### src/rtl/wb_pkg.sv
// Shared types and constants for the write-back stage: load encodings,
// controller states and the WB pipeline register layout.
package wb_pkg;

  localparam int WB_XLEN = 32;

  typedef enum logic [2:0] {
    LD_LB  = 3'd0,
    LD_LBU = 3'd1,
    LD_LH  = 3'd2,
    LD_LHU = 3'd3,
    LD_LW  = 3'd4
  } ld_type_e;

  typedef enum logic {
    WB_IDLE = 1'b0,
    WB_WAIT = 1'b1
  } wb_state_e;

  localparam logic [4:0] REG_ZERO = 5'd0;

  typedef struct packed {
    logic               valid;
    logic               wreg;
    logic [4:0]         waddr;
    logic [WB_XLEN-1:0] wdata;
    logic               load;
    logic [2:0]         ld_type;
    logic [1:0]         addr_lo;
    logic               exc;
  } wb_reg_t;

  // Encodings above LW behave as LW, so they need a word-aligned address.
  function automatic logic load_misaligned(input logic [2:0] ld_type,
                                           input logic [1:0] addr_lo);
    logic mis;
    case (ld_type)
      LD_LB, LD_LBU: mis = 1'b0;
      LD_LH, LD_LHU: mis = addr_lo[0];
      default:       mis = (addr_lo != 2'b00);
    endcase
    return mis;
  endfunction

endpackage

### src/rtl/wb_ctrl_load_align.sv
// Selects the addressed byte/halfword of a 32-bit read word and extends it
// to full width according to the load type.
module load_align
  import wb_pkg::*;
#(
  parameter int DATA_W = 32
) (
  input  logic [DATA_W-1:0] rdata,
  input  logic [2:0]        ld_type,
  input  logic [1:0]        addr_lo,
  output logic [DATA_W-1:0] aligned
);

  logic [7:0]  byte_sel;
  logic [15:0] half_sel;

  always_comb begin
    case (addr_lo)
      2'd0:    byte_sel = rdata[7:0];
      2'd1:    byte_sel = rdata[15:8];
      2'd2:    byte_sel = rdata[23:16];
      default: byte_sel = rdata[31:24];
    endcase
    half_sel = addr_lo[1] ? rdata[31:16] : rdata[15:0];
  end

  always_comb begin
    case (ld_type)
      LD_LB:   aligned = {{(DATA_W-8){byte_sel[7]}}, byte_sel};
      LD_LBU:  aligned = {{(DATA_W-8){1'b0}}, byte_sel};
      LD_LH:   aligned = {{(DATA_W-16){half_sel[15]}}, half_sel};
      LD_LHU:  aligned = {{(DATA_W-16){1'b0}}, half_sel};
      default: aligned = rdata;
    endcase
  end

endmodule

### src/rtl/wb_ctrl.sv
// Write-back controller: registers the MEM result, waits for D-cache load
// data, drives the register file write port and counts load-miss cycles.
module wb_ctrl
  import wb_pkg::*;
#(
  parameter int DATA_W = 32,
  parameter int CNT_W  = 32
) (
  input  logic              clk,
  input  logic              rst,
  input  logic              stall_in,
  input  logic              mem_valid,
  input  logic              mem_wreg,
  input  logic [4:0]        mem_waddr,
  input  logic [DATA_W-1:0] mem_wdata,
  input  logic              mem_load,
  input  logic [2:0]        mem_ld_type,
  input  logic [1:0]        mem_addr_lo,
  input  logic              dc_rvalid,
  input  logic [DATA_W-1:0] dc_rdata,
  output logic              we,
  output logic [4:0]        waddr,
  output logic [DATA_W-1:0] wdata,
  output logic              wb_stall,
  output logic              adel_exc,
  output logic [CNT_W-1:0]  miss_cycles
);

  wb_state_e         state_q, state_d;
  wb_reg_t           wbr_q, wbr_d, mem_entry;
  logic [4:0]        hold_waddr_q, hold_waddr_d;
  logic [DATA_W-1:0] hold_wdata_q, hold_wdata_d;
  logic [CNT_W-1:0]  miss_q, miss_d;
  logic [DATA_W-1:0] ld_aligned;
  logic              capture;
  logic              wait_done;
  logic              enter_wait;
  logic              issue_alu;
  logic              issue_ld;
  logic              issue;

  function automatic logic [CNT_W-1:0] sat_inc(input logic [CNT_W-1:0] v);
    return (&v) ? v : v + CNT_W'(1);
  endfunction

  load_align #(
    .DATA_W (DATA_W)
  ) u_load_align (
    .rdata   (dc_rdata),
    .ld_type (wbr_q.ld_type),
    .addr_lo (wbr_q.addr_lo),
    .aligned (ld_aligned)
  );

  always_comb begin
    mem_entry         = '0;
    mem_entry.valid   = mem_valid;
    mem_entry.wreg    = mem_wreg;
    mem_entry.waddr   = mem_waddr;
    mem_entry.wdata   = mem_wdata;
    mem_entry.load    = mem_load;
    mem_entry.ld_type = mem_ld_type;
    mem_entry.addr_lo = mem_addr_lo;
    mem_entry.exc     = mem_valid & mem_load & load_misaligned(mem_ld_type, mem_addr_lo);
  end

  // A completing WAIT frees the register on the same edge it returns to IDLE.
  assign wait_done  = (state_q == WB_WAIT) && dc_rvalid;
  assign capture    = !stall_in && ((state_q == WB_IDLE) || wait_done);
  assign enter_wait = mem_entry.valid && mem_entry.load && !mem_entry.exc;

  always_ff @(posedge clk or negedge rst) begin
    if (!rst) begin
      state_q <= WB_IDLE;
    end else begin
      state_q <= state_d;
    end
  end

  always_comb begin
    state_d = state_q;
    case (state_q)
      WB_IDLE: begin
        if (capture && enter_wait) state_d = WB_WAIT;
      end
      WB_WAIT: begin
        if (wait_done) state_d = (capture && enter_wait) ? WB_WAIT : WB_IDLE;
      end
      default: state_d = WB_IDLE;
    endcase
  end

  // A finished load that cannot be replaced (stall_in high) becomes a bubble
  // so that IDLE never replays it.
  always_comb begin
    wbr_d = wbr_q;
    if (capture) begin
      wbr_d = mem_entry;
    end else if (wait_done) begin
      wbr_d.valid = 1'b0;
    end
  end

  always_comb begin
    issue_alu = (state_q == WB_IDLE) && wbr_q.valid && wbr_q.wreg &&
                !wbr_q.load && !wbr_q.exc && !stall_in;
    issue_ld  = wait_done && wbr_q.wreg;
    issue     = issue_alu || issue_ld;

    hold_waddr_d = hold_waddr_q;
    hold_wdata_d = hold_wdata_q;
    if (issue_ld) begin
      hold_waddr_d = wbr_q.waddr;
      hold_wdata_d = ld_aligned;
    end else if (issue_alu) begin
      hold_waddr_d = wbr_q.waddr;
      hold_wdata_d = wbr_q.wdata;
    end

    miss_d = miss_q;
    if ((state_q == WB_WAIT) && !dc_rvalid) miss_d = sat_inc(miss_q);
  end

  always_ff @(posedge clk or negedge rst) begin
    if (!rst) begin
      wbr_q        <= '0;
      hold_waddr_q <= '0;
      hold_wdata_q <= '0;
      miss_q       <= '0;
    end else begin
      wbr_q        <= wbr_d;
      hold_waddr_q <= hold_waddr_d;
      hold_wdata_q <= hold_wdata_d;
      miss_q       <= miss_d;
    end
  end

  // Write-port values pass straight through on an issuing cycle and are
  // otherwise held, which keeps waddr/wdata stable while we is low.
  always_comb begin
    we          = issue && (wbr_q.waddr != REG_ZERO);
    waddr       = hold_waddr_d;
    wdata       = hold_wdata_d;
    wb_stall    = (state_q == WB_WAIT) && !dc_rvalid;
    adel_exc    = (state_q == WB_IDLE) && wbr_q.valid && wbr_q.exc && !stall_in;
    miss_cycles = miss_q;
  end

endmodule
### config.mk
export PLATFORM = ihp-sg13g2
export DESIGN_NAME = wb_ctrl
export DESIGN_NICKNAME = d
export VERILOG_FILES = /design/src/rtl/wb_pkg.sv /design/src/rtl/wb_ctrl_load_align.sv /design/src/rtl/wb_ctrl.sv
export SDC_FILE = /design/constraint.sdc
export NUM_CORES = 1
export LEC_CHECK = 0
export BUFFER_PORTS_ARGS = -buffer_cell sg13g2_buf_2
export CORE_MARGIN = 20
export CORE_UTILIZATION = 58
export DETAILED_ROUTE_END_ITERATION = 12
export GPL_TIMING_DRIVEN = 1
export PLACE_DENSITY = 0.87
export SLEW_MARGIN = 10
export SYNTH_ARGS = -nofsm -noshare
export SYNTH_HDL_FRONTEND = slang
export SYNTH_SLANG_ARGS = --single-unit
### constraint.sdc
create_clock -name clk -period 1.66 [get_ports clk]
set_input_delay 0.083 -clock clk [delete_from_list [all_inputs] [get_ports clk]]
set_output_delay 0.083 -clock clk [all_outputs]
set_load 0.05 [all_outputs]
# Word-level counts from Yosys, hierarchy flattened
# Cells that the tools add are included.
totals:
  reg_bits: 116
op_classes:
  reduce_logical: 32
  n_eq_ne: 8
  n_addsub: 1
  bitwise_logic: 4
  muxes: 13
op_table:
  columns: ["operator", "count"]
  rows:
  - ["one-hot mux 32 bit (4 select lines)", 1]
  - ["two-way mux 32 bit", 2]
  - ["adder 32 x 1 -> 32 bit (second input constant)", 1]
  - ["AND reduction 32 bit", 1]
  - ["one-hot mux 8 bit (3 select lines)", 1]
  - ["two-way mux 16 bit", 1]
  - ["logical AND 1 bit", 15]
  - ["== test 3 x 2 -> 1 bit (second input constant)", 4]
  - ["two-way mux 5 bit", 2]
  - ["== test 3 x 1 -> 1 bit (second input constant)", 2]
  - ["logical NOT 3 bit", 2]
  - ["logical NOT 1 bit", 5]
  - ["nonzero test 5 bit", 1]
  - ["two-way mux 1 bit", 4]
  - ["one-hot mux 1 bit (2 select lines)", 2]
  - ["nonzero test 2 bit", 2]
  - ["OR reduction 2 bit", 2]
  - ["bitwise AND 1 bit", 2]
  - ["== test 2 x 1 -> 1 bit (second input constant)", 1]
  - ["== test 2 bit (second input constant)", 1]
  - ["logical NOT 2 bit", 1]
  - ["logical OR 1 bit", 2]
  - ["NOT 1 bit", 2]
  - ["AND reduction 2 bit", 1]

# Longest topological paths before layout
# Gate-level depths: netlist (run 1).
logic_depth:
  word_depth: 10
  depth_mapped: 8
  ltp_nobuf: 5

# By module
# A second synthesis (run 1) with hierarchy kept.
unflattened:
  cells_unflattened: 526
  area_unflattened_um2: 10733.2
modules_own_cells:
  columns: ["module", "n_inst", "cells_per_inst", "area_per_inst_um2"]
  rows:
  - ["wb_ctrl", 1, 385, 9335.1]
  - ["load_align", 1, 141, 1398.2]

# Least setup slack after synthesis (run 1)
# No wires, ideal clock.
synth_timing:
  kind: "flip-flop to flip-flop"
  start: "reg wbr_q[1] (netlist bit)"
  end: "reg hold_wdata_q[0]"
  path_stages_with_launch: 7
  t_arrival_ns: 1.181
  t_required_ns: 1.380
  synth_period_minus_slack_ns: 1.460
  setup_slack_ns: 0.200
  cell_sequence: "dfrbpq_1 -> nand2b_1 -> buf_1 -> buf_1 -> a21oi_1 -> o21ai_1 -> o21ai_1"
synth_between:
  elab_chain_len: 4
synth_rtl:
  columns: ["element", "line", "rtl"]
  rows:
  - ["start, declared", "wb_ctrl.sv:30", "wb_reg_t wbr_q, wbr_d, mem_entry;"]
  - ["start signal, assigned", "wb_ctrl.sv:131", "wbr_q <= wbr_d;"]
  - ["== test 2 bit, or another cell as far along", "wb_ctrl_load_align.sv:18", "case (addr_lo)"]
  - ["one-hot mux 8 bit (3 select lines) (*)", "wb_ctrl_load_align.sv:18", null]
  - ["one-hot mux 32 bit (4 select lines) (*)", "wb_ctrl_load_align.sv:28", "case (ld_type)"]
  - ["two-way mux 32 bit (*)", "wb_ctrl.sv:112", "if (issue_ld) begin"]
  - ["named net wdata[0]", "wb_ctrl.sv:23", "output logic [DATA_W-1:0] wdata,"]
  - ["end signal, assigned", "wb_ctrl.sv:133", "hold_wdata_q <= hold_wdata_d;"]
  - ["end, declared", "wb_ctrl.sv:32", "logic [DATA_W-1:0] hold_wdata_q, hold_wdata_d;"]
# Mark *: on every way through the listed nets, which the timed path passes. The rest lies on a longest branch.
# A chain may end at the register's enable or synchronous reset.

# Worst setup path in the final report (run 1)
layout_timing:
  start: "reg wbr_q[1] (netlist bit)"
  end: "out wdata[28]"
layout_between:
  elab_chain_len: 4
layout_rtl:
  columns: ["element", "line"]
  rows:
  - ["== test 2 bit, or another cell as far along", "wb_ctrl_load_align.sv:18"]
  - ["one-hot mux 8 bit (3 select lines) (*)", "wb_ctrl_load_align.sv:18"]
  - ["one-hot mux 32 bit (4 select lines) (*)", "wb_ctrl_load_align.sv:28"]
  - ["two-way mux 32 bit (*)", "wb_ctrl.sv:112"]
  - ["end, declared", "wb_ctrl.sv:23"]
# Mark *: on every way between the ends. The rest lies on a longest branch, timed or not.

==> results.py, run 1 <==
metrics = {
    "run_status": {
        "status": "finished with violations",
        "violations": "max-fanout violations, negative setup slack",
    },
    "synth": {
        "synth_warnings": 1,
        "netlist_instances": 547,
        "syn_avg_cell_area_um2": 18.9,
        "synthTopCellsByCount": "dfrbpq_1 (116), mux2_1 (59), nand2_1 (56), o21ai_1 (48), a22oi_1 (41)",
        "synth_most_common_cell": "dfrbpq_1",
        "netlist.area_leader.share_pct": 55.1,
        "synth_area_um2": 10300,
        "ys_seq_area_share_pct": 55.1,
        "ys_types": 31,
        "yosys_register_bits": 116,
        "synth.largest_area_cell": "dfrbpq_1",
        "ys.flop_type": "dfrbpq_1",
        "syn_nets": 628,
        "synthTopCellsByArea": "dfrbpq_1 (55%), mux2_1 (10%), a22oi_1 (4.3%)",
    },
    "global_routing": {
        "grtUsageTotal_pct": 13.6,
        "overflow": 0,
        "antenna_found_initial": 0,
        "grt_first_pass_wirelength_mm": 46.1,
        "grt_pass1_vias": 6030,
        "grt_max_degree": 17,
    },
    "floorplan": {
        "dieArea_um2": 30100,
        "tap_cells": 0,
        "core_area_um2": 17100,
        "io_pins": 153,
        "start_util_pct": 60.4,
        "die_w_um": 173,
        "die_y_um": 173,
        "rows": 34,
    },
    "clock_tree": {
        "clkTransAtPathRegs_ps": 40,
        "tritoncts": "done",
        "clock-sinks": 116,
        "clk_path_buf_depth": 3,
        "clock_latency_ps": 450,
        "clockRootBuffer": "buf_4",
        "cts_buffers": 49,
        "htreeDepth": 5,
    },
    "cells_and_area": {
        "syn_to_final_growth_pct": 49.4,
        "drive_gt1_share_pct": 30.7,
        "final_util_pct": 90.2,
        "layout.nets": 1012,
        "final-instance-count-excl-fill": 941,
        "diodes": 0,
        "num-fill-cells": 363,
    },
    "worst_setup_path": {
        "critPathRequiredTime_ps": 1580,
        "cp-start-kind": "flip-flop",
        "r2r_slack_ps": -120,
        "worstPathArrival_ps": 1760,
        "critPathKind": "flip-flop to output port",
        "cp_max_fo": 6,
        "cp-end-kind": "output port",
    },
    "placement": {
        "dp_hpwl_mm": 19.0,
        "io_buffers": 152,
        "dp_cells": 726,
        "finalWeightedCongestion": 0.564,
    },
    "detailed_routing": {
        "drt-pass1-iter-count": 5,
        "drc": 0,
        "ant_nets": 0,
        "wl_per_cell_um": 42.3,
        "routed_wl_mm": 39.8,
        "viasPerCell": 7.54,
        "vias": 7093,
        "detail_route.iter0.violations": 860,
    },
    "timing": {
        "period_minus_slack_ps": 1850,
        "fin_crit_sh_pct": 111,
        "clock_skew_ps": 19.6,
        "slew_headroom_pct": 86.3,
        "hold_viol": 0,
        "tightest_slew_ps": 345,
        "grt_setup_unrepaired": "yes",
        "slew_violations": 0,
        "setup_viol": 34,
        "fmax_ghz": 0.542,
        "drv_fanout": 1,
        "layout_setup_ws_ps": -186,
    },
    "pwr": {
        "power_density_nw_per_um2": 692,
        "ir_drop_mv": 15.7,
        "p_leak_uw": 0.292,
    },
    "flow_run": {
        "cap_viol_max_count": 0,
    },
    "min_path": {
        "hp-class": "input pin to flip-flop",
    },
}
==> worst max-delay path, stage by stage (launching register included) <==
cell	delay (ps)
dfrbpq_2	230
mux4_1	270
nor2_2	90
nor4_2	60
nor2_2	180
buf_1	150
a22oi_1	110
buf_2	130
buf_8	100
==> cells by family (layout without fill, tap and decap cells) <==
| kind of cell | Yosys count | count (layout) | share of synthesized area [%] |
|---|---|---|---|
| buffers and inverters | 52 | 446 | 3.76 |
| AO/OA/AOI/OAI | 104 | 104 | 9.88 |
| flip-flops | 116 | 116 | 55.1 |
| XOR/XNOR | 23 | 23 | 3.24 |
| multiplexers | 60 | 60 | 10.7 |
| AND/OR/NAND/NOR | 192 | 192 | 17.3 |
==> where the power goes <==
part | switching (uW) | internal, uW | total [uW]
registers | 248 | 4520 | 4760
logic | 1950 | 1440 | 3400
clock network | 1050 | 1460 | 2510
total | 3250 | 7420 | 10700
==> flip-flops by register name (all words and copies together), names as in the netlist <==
| signal | cells |
|---|---|
| hold_waddr_q | 5 |
| hold_wdata_q | 32 |
| miss_cycles | 32 |
| state_q | 1 |
| wbr_q | 46 |
==> layout by cell type (no fill, tap or decap), types with 9 or more instances in the layout <==
cell,Yosys,final
buf_2,9,146
xnor2_1,20,20
nand2_1,56,49
dlygate4sd3_1,0,76
mux2_1,59,58
buf_4,3,46
inv_1,15,26
nor2_1,16,11
a21oi_1,14,9
o21ai_1,48,48
a22oi_1,41,41
buf_1,25,97
nand2b_1,33,30
buf_8,0,54
nor2_2,4,9
nand3_1,26,26
nand4_1,15,15
dfrbpq_1,116,109
==> timing repair <==
item	in CTS	in global routing
hold buffers	76	0
gates resized for setup	71	77
pin swaps	17	26
endpoints found under the hold margin	76	0
setup buffers	26	57
endpoints found under the setup margin	37	39
==> worst paths after layout <==
| path | startpoint | end | cells past startpoint |
|---|---|---|---|
| max | wbr_q[1] | wdata[28] | 8 |
| min | dc_rdata[10] | hold_wdata_q[10] | 3 |
| max reg2reg | wbr_q[0] | hold_wdata_q[2] | 15 |
| min reg2reg | miss_cycles[9] | miss_cycles[9] | 1 |
| max in group asynchronous | rst | wbr_q[10] | 4 |
| min in group asynchronous | rst | hold_waddr_q[3] | 2 |
==> layer usage <==
metal	wire [um]	vias to the layer above	global-route usage [%]	part of all wire, %
Metal4	7850	54	3.72	20
Metal5	229	-	0	0.57
Metal3	14000	886	17.4	35
Metal1	-	2810	-	-
Metal2	17800	3343	36.1	45
==> metrics by stage <==
stage / total power [uW] / hold slack [ps] / cell area (um2) / setup TNS (ps) / setup slack (ps)
after floorplan: 6150 / 179 / 10300 / 0 / 200
after global placement: 6800 / 248 / 11900 / 0 / 325
after detailed placement: 6870 / 254 / 11900 / 0 / 263
after CTS: 9640 / 0.334 / 14600 / 0 / 2.01
after global routing: 10900 / -2.22 / 15400 / -6140 / -241
final: 10700 / 42.1 / 15400 / -3330 / -186
==> final cells by class <==
type	instances	area (um2)	area share [%]
multi-input combinational	379	4360	28.3
inverter	15	83.5	0.541
timing repair buffer	370	4350	28.2
clock inverter	12	65.3	0.424
sequential	116	5700	36.9
clock buffer	49	856	5.55
Power figures use the tool's default switching activity.
==> run 2, diff against run 1 <==
- RECOVER_POWER: not set -> 50
==> run 2 against run 1 <==
  * The flow still finishes with violations (max-fanout violations, negative setup slack)
  * Routed wire length about the same
  * Cell area decreased by 0.25%
  * Global-route usage did not move
  * Utilization is 0.22 points lower
  * Flip-flop and latch count is the same
  * Combinational power barely moved
  * Maximum frequency shrank 0.35%
  * Die area is the same
  * Cell count stayed put
  * Largest cell class unchanged
==> results.py, run 2 (same netlist as run 1, synthesis figures left out) <==
metrics = {
    "global_routing": {
        "grtUsageTotal_pct": 13.6,
        "overflow": 0,
        "antenna_found_initial": 0,
        "grt_pass1_vias": 6030,
        "grt_first_pass_wirelength_mm": 46.1,
        "grt_max_degree": 17,
    },
    "detailed_routing": {
        "wl_metal3_mm": 14.0,
        "wl_per_cell_um": 42.4,
        "routed_wl_mm": 39.9,
        "wl_metal4_mm": 7.84,
        "detail_route.iter0.violations": 931,
        "ant_nets": 0,
        "drc": 0,
        "wirelength_metal2_mm": 17.8,
        "vias": 7084,
        "viasPerCell": 7.53,
        "drt-pass1-iter-count": 5,
    },
    "floorplan": {
        "die_w_um": 173,
        "rows": 34,
        "tap_cells": 0,
        "die_y_um": 173,
        "io_pins": 153,
        "core_area_um2": 17100,
        "dieArea_um2": 30100,
        "start_util_pct": 60.4,
    },
    "timing": {
        "layout_setup_ws_ps": -193,
        "hold_viol": 0,
        "tightest_slew_ps": 349,
        "fmax_ghz": 0.540,
        "grt_setup_unrepaired": "yes",
        "clock_skew_ps": 22.7,
        "fin_crit_sh_pct": 112,
        "drv_fanout": 1,
        "setup_viol": 34,
        "slew_violations": 0,
        "slew_headroom_pct": 86.1,
        "period_minus_slack_ps": 1850,
    },
    "pwr": {
        "switching_share_pct": 30.5,
        "ir_drop_mv": 15.7,
        "p_clk_share_pct": 23.5,
        "power_density_nw_per_um2": 693,
        "power_switching_uw": 3250,
        "power_frac_seq_pct": 44.7,
        "fin_total_pwr_uw": 10700,
        "p_comb_share_pct": 31.8,
        "intPower_uw": 7410,
        "p_leak_uw": 0.292,
    },
    "worst_setup_path": {
        "cp-start-kind": "flip-flop",
        "cp_slowest_cell": "dfrbpq_2",
        "critPathRequiredTime_ps": 1580,
        "critPathKind": "flip-flop to output port",
        "cp_max_fo": 7,
        "cpMostUsedCell": "a22oi_1",
        "critPathMaxStageDelay_ps": 220,
        "cp-end-kind": "output port",
        "worstPathArrival_ps": 1770,
        "crit_path_cell_trace": "buf_4 -> nor2b_2 -> buf_1 -> a22oi_1 -> inv_1 -> a22oi_1 -> a22oi_1 -> buf_4",
    },
    "cells_and_area": {
        "final-instance-count-excl-fill": 941,
        "diodes": 0,
        "layout.nets": 1012,
        "final_cell_mix": "buf_2 (125), buf_1 (118), dfrbpq_1 (109)",
        "largest_reg_flops": 46,
        "final_area_um2": 15400,
        "largest-register": "wbr_q",
        "final_common_cell": "buf_2",
        "drive_gt1_share_pct": 28.5,
        "num-fill-cells": 375,
        "syn_to_final_growth_pct": 49.0,
    },
    "clock_tree": {
        "tritoncts": "done",
        "cts_buffers": 49,
        "clock_latency_ps": 450,
        "clock-sinks": 116,
        "htreeDepth": 5,
        "clkTransAtPathRegs_ps": 40,
        "clk_path_buf_depth": 3,
        "clockRootBuffer": "buf_4",
    },
    "run_status": {
        "violations": "max-fanout violations, negative setup slack",
        "status": "finished with violations",
    },
    "placement": {
        "io_buffers": 152,
        "dp_cells": 726,
        "dp_hpwl_mm": 19.0,
        "dpl_cell_area_um2": 11900,
        "finalWeightedCongestion": 0.564,
    },
    "min_path": {
        "hp-class": "input pin to flip-flop",
    },
    "flow_run": {
        "cap_viol_max_count": 0,
    },
}
## run 2: cell types whose count changed in the layout (fill, tap and decap cells not counted)
cell | before | now
buf_2 | 146 | 125
buf_1 | 97 | 118
## run 2: cell type report
type / instances / area, um2 / area share (%)
Timing Repair Buffer: 370 / 4320 / 28.1
Clock buffer: 49 / 856 / 5.57
Multi-Input combinational cell: 379 / 4360 / 28.4
Sequential cell: 116 / 5700 / 37.0
Clock inverter: 12 / 65.3 / 0.425
Inverter: 15 / 83.5 / 0.543
## run 2: metal layers
metal / track usage (%) / share of wire, % / vias to the layer above
Metal5: 0 / 0.43 / -
Metal4: 3.72 / 20 / 52
Metal3: 17.4 / 35 / 890
Metal2: 36.1 / 45 / 3329
Metal1: - / - / 2813
## run 2: final timing paths
kind / cells after the start / to / slack [ps] / from
worst max-delay path: 8 / wdata[12] / -190 / wbr_q[2]
worst min-delay path: 3 / hold_wdata_q[10] / 40 / dc_rdata[10]
worst max register to register: 14 / hold_wdata_q[2] / -130 / wbr_q[1]
worst min register to register: 1 / miss_cycles[9] / 300 / miss_cycles[9]
max in group asynchronous: 4 / wbr_q[10] / 640 / rst
min in group asynchronous: 2 / hold_waddr_q[3] / 410 / rst
## run 2: through the flow
stage          setup WS (ps)  util, %  TNS [ps]  hold slack (ps)
2_1_floorplan            200        -         0              179
3_3_place_gp             325     69.4         0              248
3_5_place_dp             263     69.4         0              254
4_1_cts                 2.01     85.3         0            0.334
5_1_grt                 -241     90.0     -6150            -2.22
6_report                -193     90.0     -3390             37.5
## run 2: critical path, delay by kind of cell (launching register included)
family	cells	cell delay, ps
and+or+nand+nor	1	190
buffers and inverters	4	510
DFF	1	220
AOI/OAI and AO/OA	3	400
## run 2: power groups by stage
stage          registers, uW  clock network [uW]  logic (uW)
2_1_floorplan           4730                   0        1410
3_5_place_dp            4710                   0        2170
5_1_grt                 4780                2610        3490
3_3_place_gp            4690                   0        2110
6_report                4770                2500        3390
4_1_cts                 4680                2340        2620
## run 2: repair_timing
item	CTS	global route
pin swaps	17	26
resized for setup	71	77
endpoints found under the hold margin	76	0
hold buffers	76	0
setup endpoints to repair	37	39
setup buffers	26	57
==> run 3, diff against run 2 <==
- CORE_UTILIZATION: 58 -> 59
- CTS_BUF_LIST: not set -> sg13g2_buf_16
- PLACE_DENSITY: 0.87 -> 0.88
- SYNTH_HIERARCHICAL: not set -> 1
==> run 3 against run 2 <==
  * The run ends with max-fanout violations unresolved
  * Clock skew fell by 16 ps
  * Synthesized cell count fell by 3.8%
  * Combinational power fell by 24%
  * Routed wire length fell by 28%
  * Global-route usage fell by 1.4 points
  * Area after synthesis rose by 4.0%
  * Cell count fell by 13%
  * Non-clock buffer count fell by 108
  * Via count fell by 23%
  * Maximum frequency rose by 12%
  * Die area rose by 1.7%
  * Clock-buffer cell count did not move
  * Critical path type unchanged
  * Largest cell class unchanged
  * Highest routed layer unchanged
==> results.py, run 3 <==
metrics = {
    "worst_setup_path": {
        "reg2reg_from": "miss_cycles[0]",
        "cp.buffers_inverters": 2,
        "critPathRequiredTime_ps": 1580,
        "worstPathArrival_ps": 1560,
        "cpMostUsedCell": "buf_2",
        "cp-end-kind": "output port",
        "critPathMaxStageDelay_ps": 250,
        "critPathKind": "flip-flop to output port",
        "cp_slowest_cell": "mux4_1",
        "path_delay_family": "multiplexers",
        "cp_max_fo": 8,
        "startpoint": "wbr_q[2]",
        "cp-start-kind": "flip-flop",
        "crit_path_cell_trace": "mux4_1 -> nand3b_1 -> and2_2 -> buf_2 -> o21ai_1 -> mux2_1 -> buf_2",
    },
    "clock_tree": {
        "clockRootBuffer": "buf_16",
        "tritoncts": "done",
        "cts_buffers": 49,
        "htreeDepth": 5,
        "clock_latency_ps": 280,
        "clkTransAtPathRegs_ps": 20,
        "clock-sinks": 116,
        "clk_path_buf_depth": 3,
    },
    "synth": {
        "yosys_register_bits": 116,
        "netlist.area_leader.share_pct": 52.9,
        "synth.largest_area_cell": "dfrbpq_1",
        "syn_avg_cell_area_um2": 20.4,
        "synth_warnings": 4,
        "synthTopCellsByCount": "mux2_1 (125), dfrbpq_1 (116), nand2_1 (31), o21ai_1 (28), inv_1 (22)",
        "synthTopCellsByArea": "dfrbpq_1 (53%), mux2_1 (21%), xnor2_1 (2.4%)",
        "netlist_instances": 526,
        "ys_types": 33,
        "ys_seq_area_share_pct": 52.9,
        "syn_nets": 607,
        "ys.flop_type": "dfrbpq_1",
        "synth_most_common_cell": "mux2_1",
        "synth_area_um2": 10700,
    },
    "pwr": {
        "power_density_nw_per_um2": 855,
        "p_leak_uw": 0.304,
        "ir_drop_mv": 17.6,
    },
    "placement": {
        "dpl_cell_area_um2": 12300,
        "dp_cells": 712,
        "dp_hpwl_mm": 19.0,
        "finalWeightedCongestion": 0.546,
        "io_buffers": 152,
    },
    "timing": {
        "hold_viol": 0,
        "fin_crit_sh_pct": 99.2,
        "clock_skew_ps": 6.73,
        "fmax_ghz": 0.607,
        "slew_headroom_pct": 87.5,
        "period_minus_slack_ps": 1650,
        "setup_viol": 0,
        "tightest_slew_ps": 314,
        "slew_violations": 0,
        "drv_fanout": 1,
    },
    "cells_and_area": {
        "multi_input_area_um2": 4610,
        "drive_gt1_share_pct": 24.2,
        "final_cell_mix": "mux2_1 (124), buf_2 (124), dfrbpq_1 (115)",
        "final-instance-count-excl-fill": 818,
        "diodes": 0,
        "num-fill-cells": 449,
        "largest_reg_flops": 46,
        "seq_area_um2": 5680,
        "largest-register": "wbr_q",
        "syn_to_final_growth_pct": 42.6,
        "layout.nets": 889,
        "final_area_um2": 15300,
    },
    "flow_run": {
        "cap_viol_max_count": 0,
    },
    "floorplan": {
        "die_w_um": 175,
        "io_pins": 153,
        "core_area_um2": 17300,
        "rows": 34,
        "die_y_um": 175,
        "tap_cells": 0,
        "start_util_pct": 62.1,
        "dieArea_um2": 30600,
    },
    "detailed_routing": {
        "detail_route.iter0.violations": 414,
        "drt-pass1-iter-count": 5,
        "wl_metal3_mm": 11.1,
        "ant_nets": 0,
        "routed_wl_mm": 28.8,
        "wl_per_cell_um": 35.3,
        "viasPerCell": 6.71,
        "wirelength_metal2_mm": 15.7,
        "vias": 5489,
        "drc": 0,
        "wl_metal4_mm": 2.00,
    },
    "min_path": {
        "min_from": "mem_addr_lo[0]",
        "hp-class": "input pin to flip-flop",
    },
    "global_routing": {
        "antenna_found_initial": 0,
        "grtUsageTotal_pct": 12.2,
        "grt_first_pass_wirelength_mm": 41.8,
        "grt_pass1_vias": 5420,
        "grt_max_degree": 17,
        "overflow": 0,
    },
    "run_status": {
        "status": "finished with violations",
        "violations": "max-fanout violations",
    },
}
[run 3: final timing paths]
kind | cells after the start | end | slack (ps)
hold / removal | 2 | wbr_q[1] | 20
min in group asynchronous | 2 | miss_cycles[25] | 280
hold reg to reg | 1 | miss_cycles[22] | 300
setup / recovery | 7 | wdata[19] | 10
max in group asynchronous | 3 | hold_wdata_q[19] | 1010
setup reg to reg | 5 | miss_cycles[30] | 140
[run 3: power breakdown]
| group | internal, uW | switching [uW] | total [uW] |
|---|---|---|---|
| clock | 4290 | 1400 | 5690 |
| sequential | 4590 | 223 | 4810 |
| combinational | 1010 | 1580 | 2590 |
[run 3: layout make-up]
class	count	area share, %
clock buffer	49	14.5
multi-input combinational	357	30.1
clock inverter	12	0.427
inverter	22	0.794
sequential	116	37.1
timing repair buffer	262	17.0
[run 3: timing repair]
action / CTS / global route
endpoints found under the setup margin: 23 / 35
endpoints found under the hold margin: 41 / 1
resized for setup: 7 / 21
hold buffers: 41 / 1
setup buffers: 1 / 2
pin swaps: 0 / 3
[run 3: through the flow]
stage               hold WS, ps  worst slack (ps)  utilization [%]  setup TNS (ps)  power, uW
floorplan                   179               177                -               0       6430
global placement            254               266             71.1               0       7110
detailed placement          271               226             71.1               0       7190
CTS                        1.38             0.211             88.3               0      13000
global route               4.68             -60.2             88.6            -102      13400
finish                     20.4              13.1             88.6               0      13100
[run 3: routing by layer]
layer	share of wire [%]	vias up	global-route usage [%]
Metal3	39	293	16.5
Metal1	-	2544	-
Metal5	0.076	-	0
Metal4	6.9	4	0.808
Metal2	54	2648	33.7
[run 3: kinds of logic after synthesis]
kind of cell	after synthesis	synth area share [%]
XOR/XNOR	20	2.70
AND/OR/NAND/NOR	148	12.8
buffers and inverters	53	4.26
multiplexers	126	21.5
AO/OA/AOI/OAI	63	5.77
flip-flops	116	52.9
[run 3: worst register-to-register path, delay by kind of cell, from the launching register on]
kind / cells / stage delay [ps]
DFF: 1 / 220
muxes: 1 / 170
and+or+nand+nor: 4 / 990
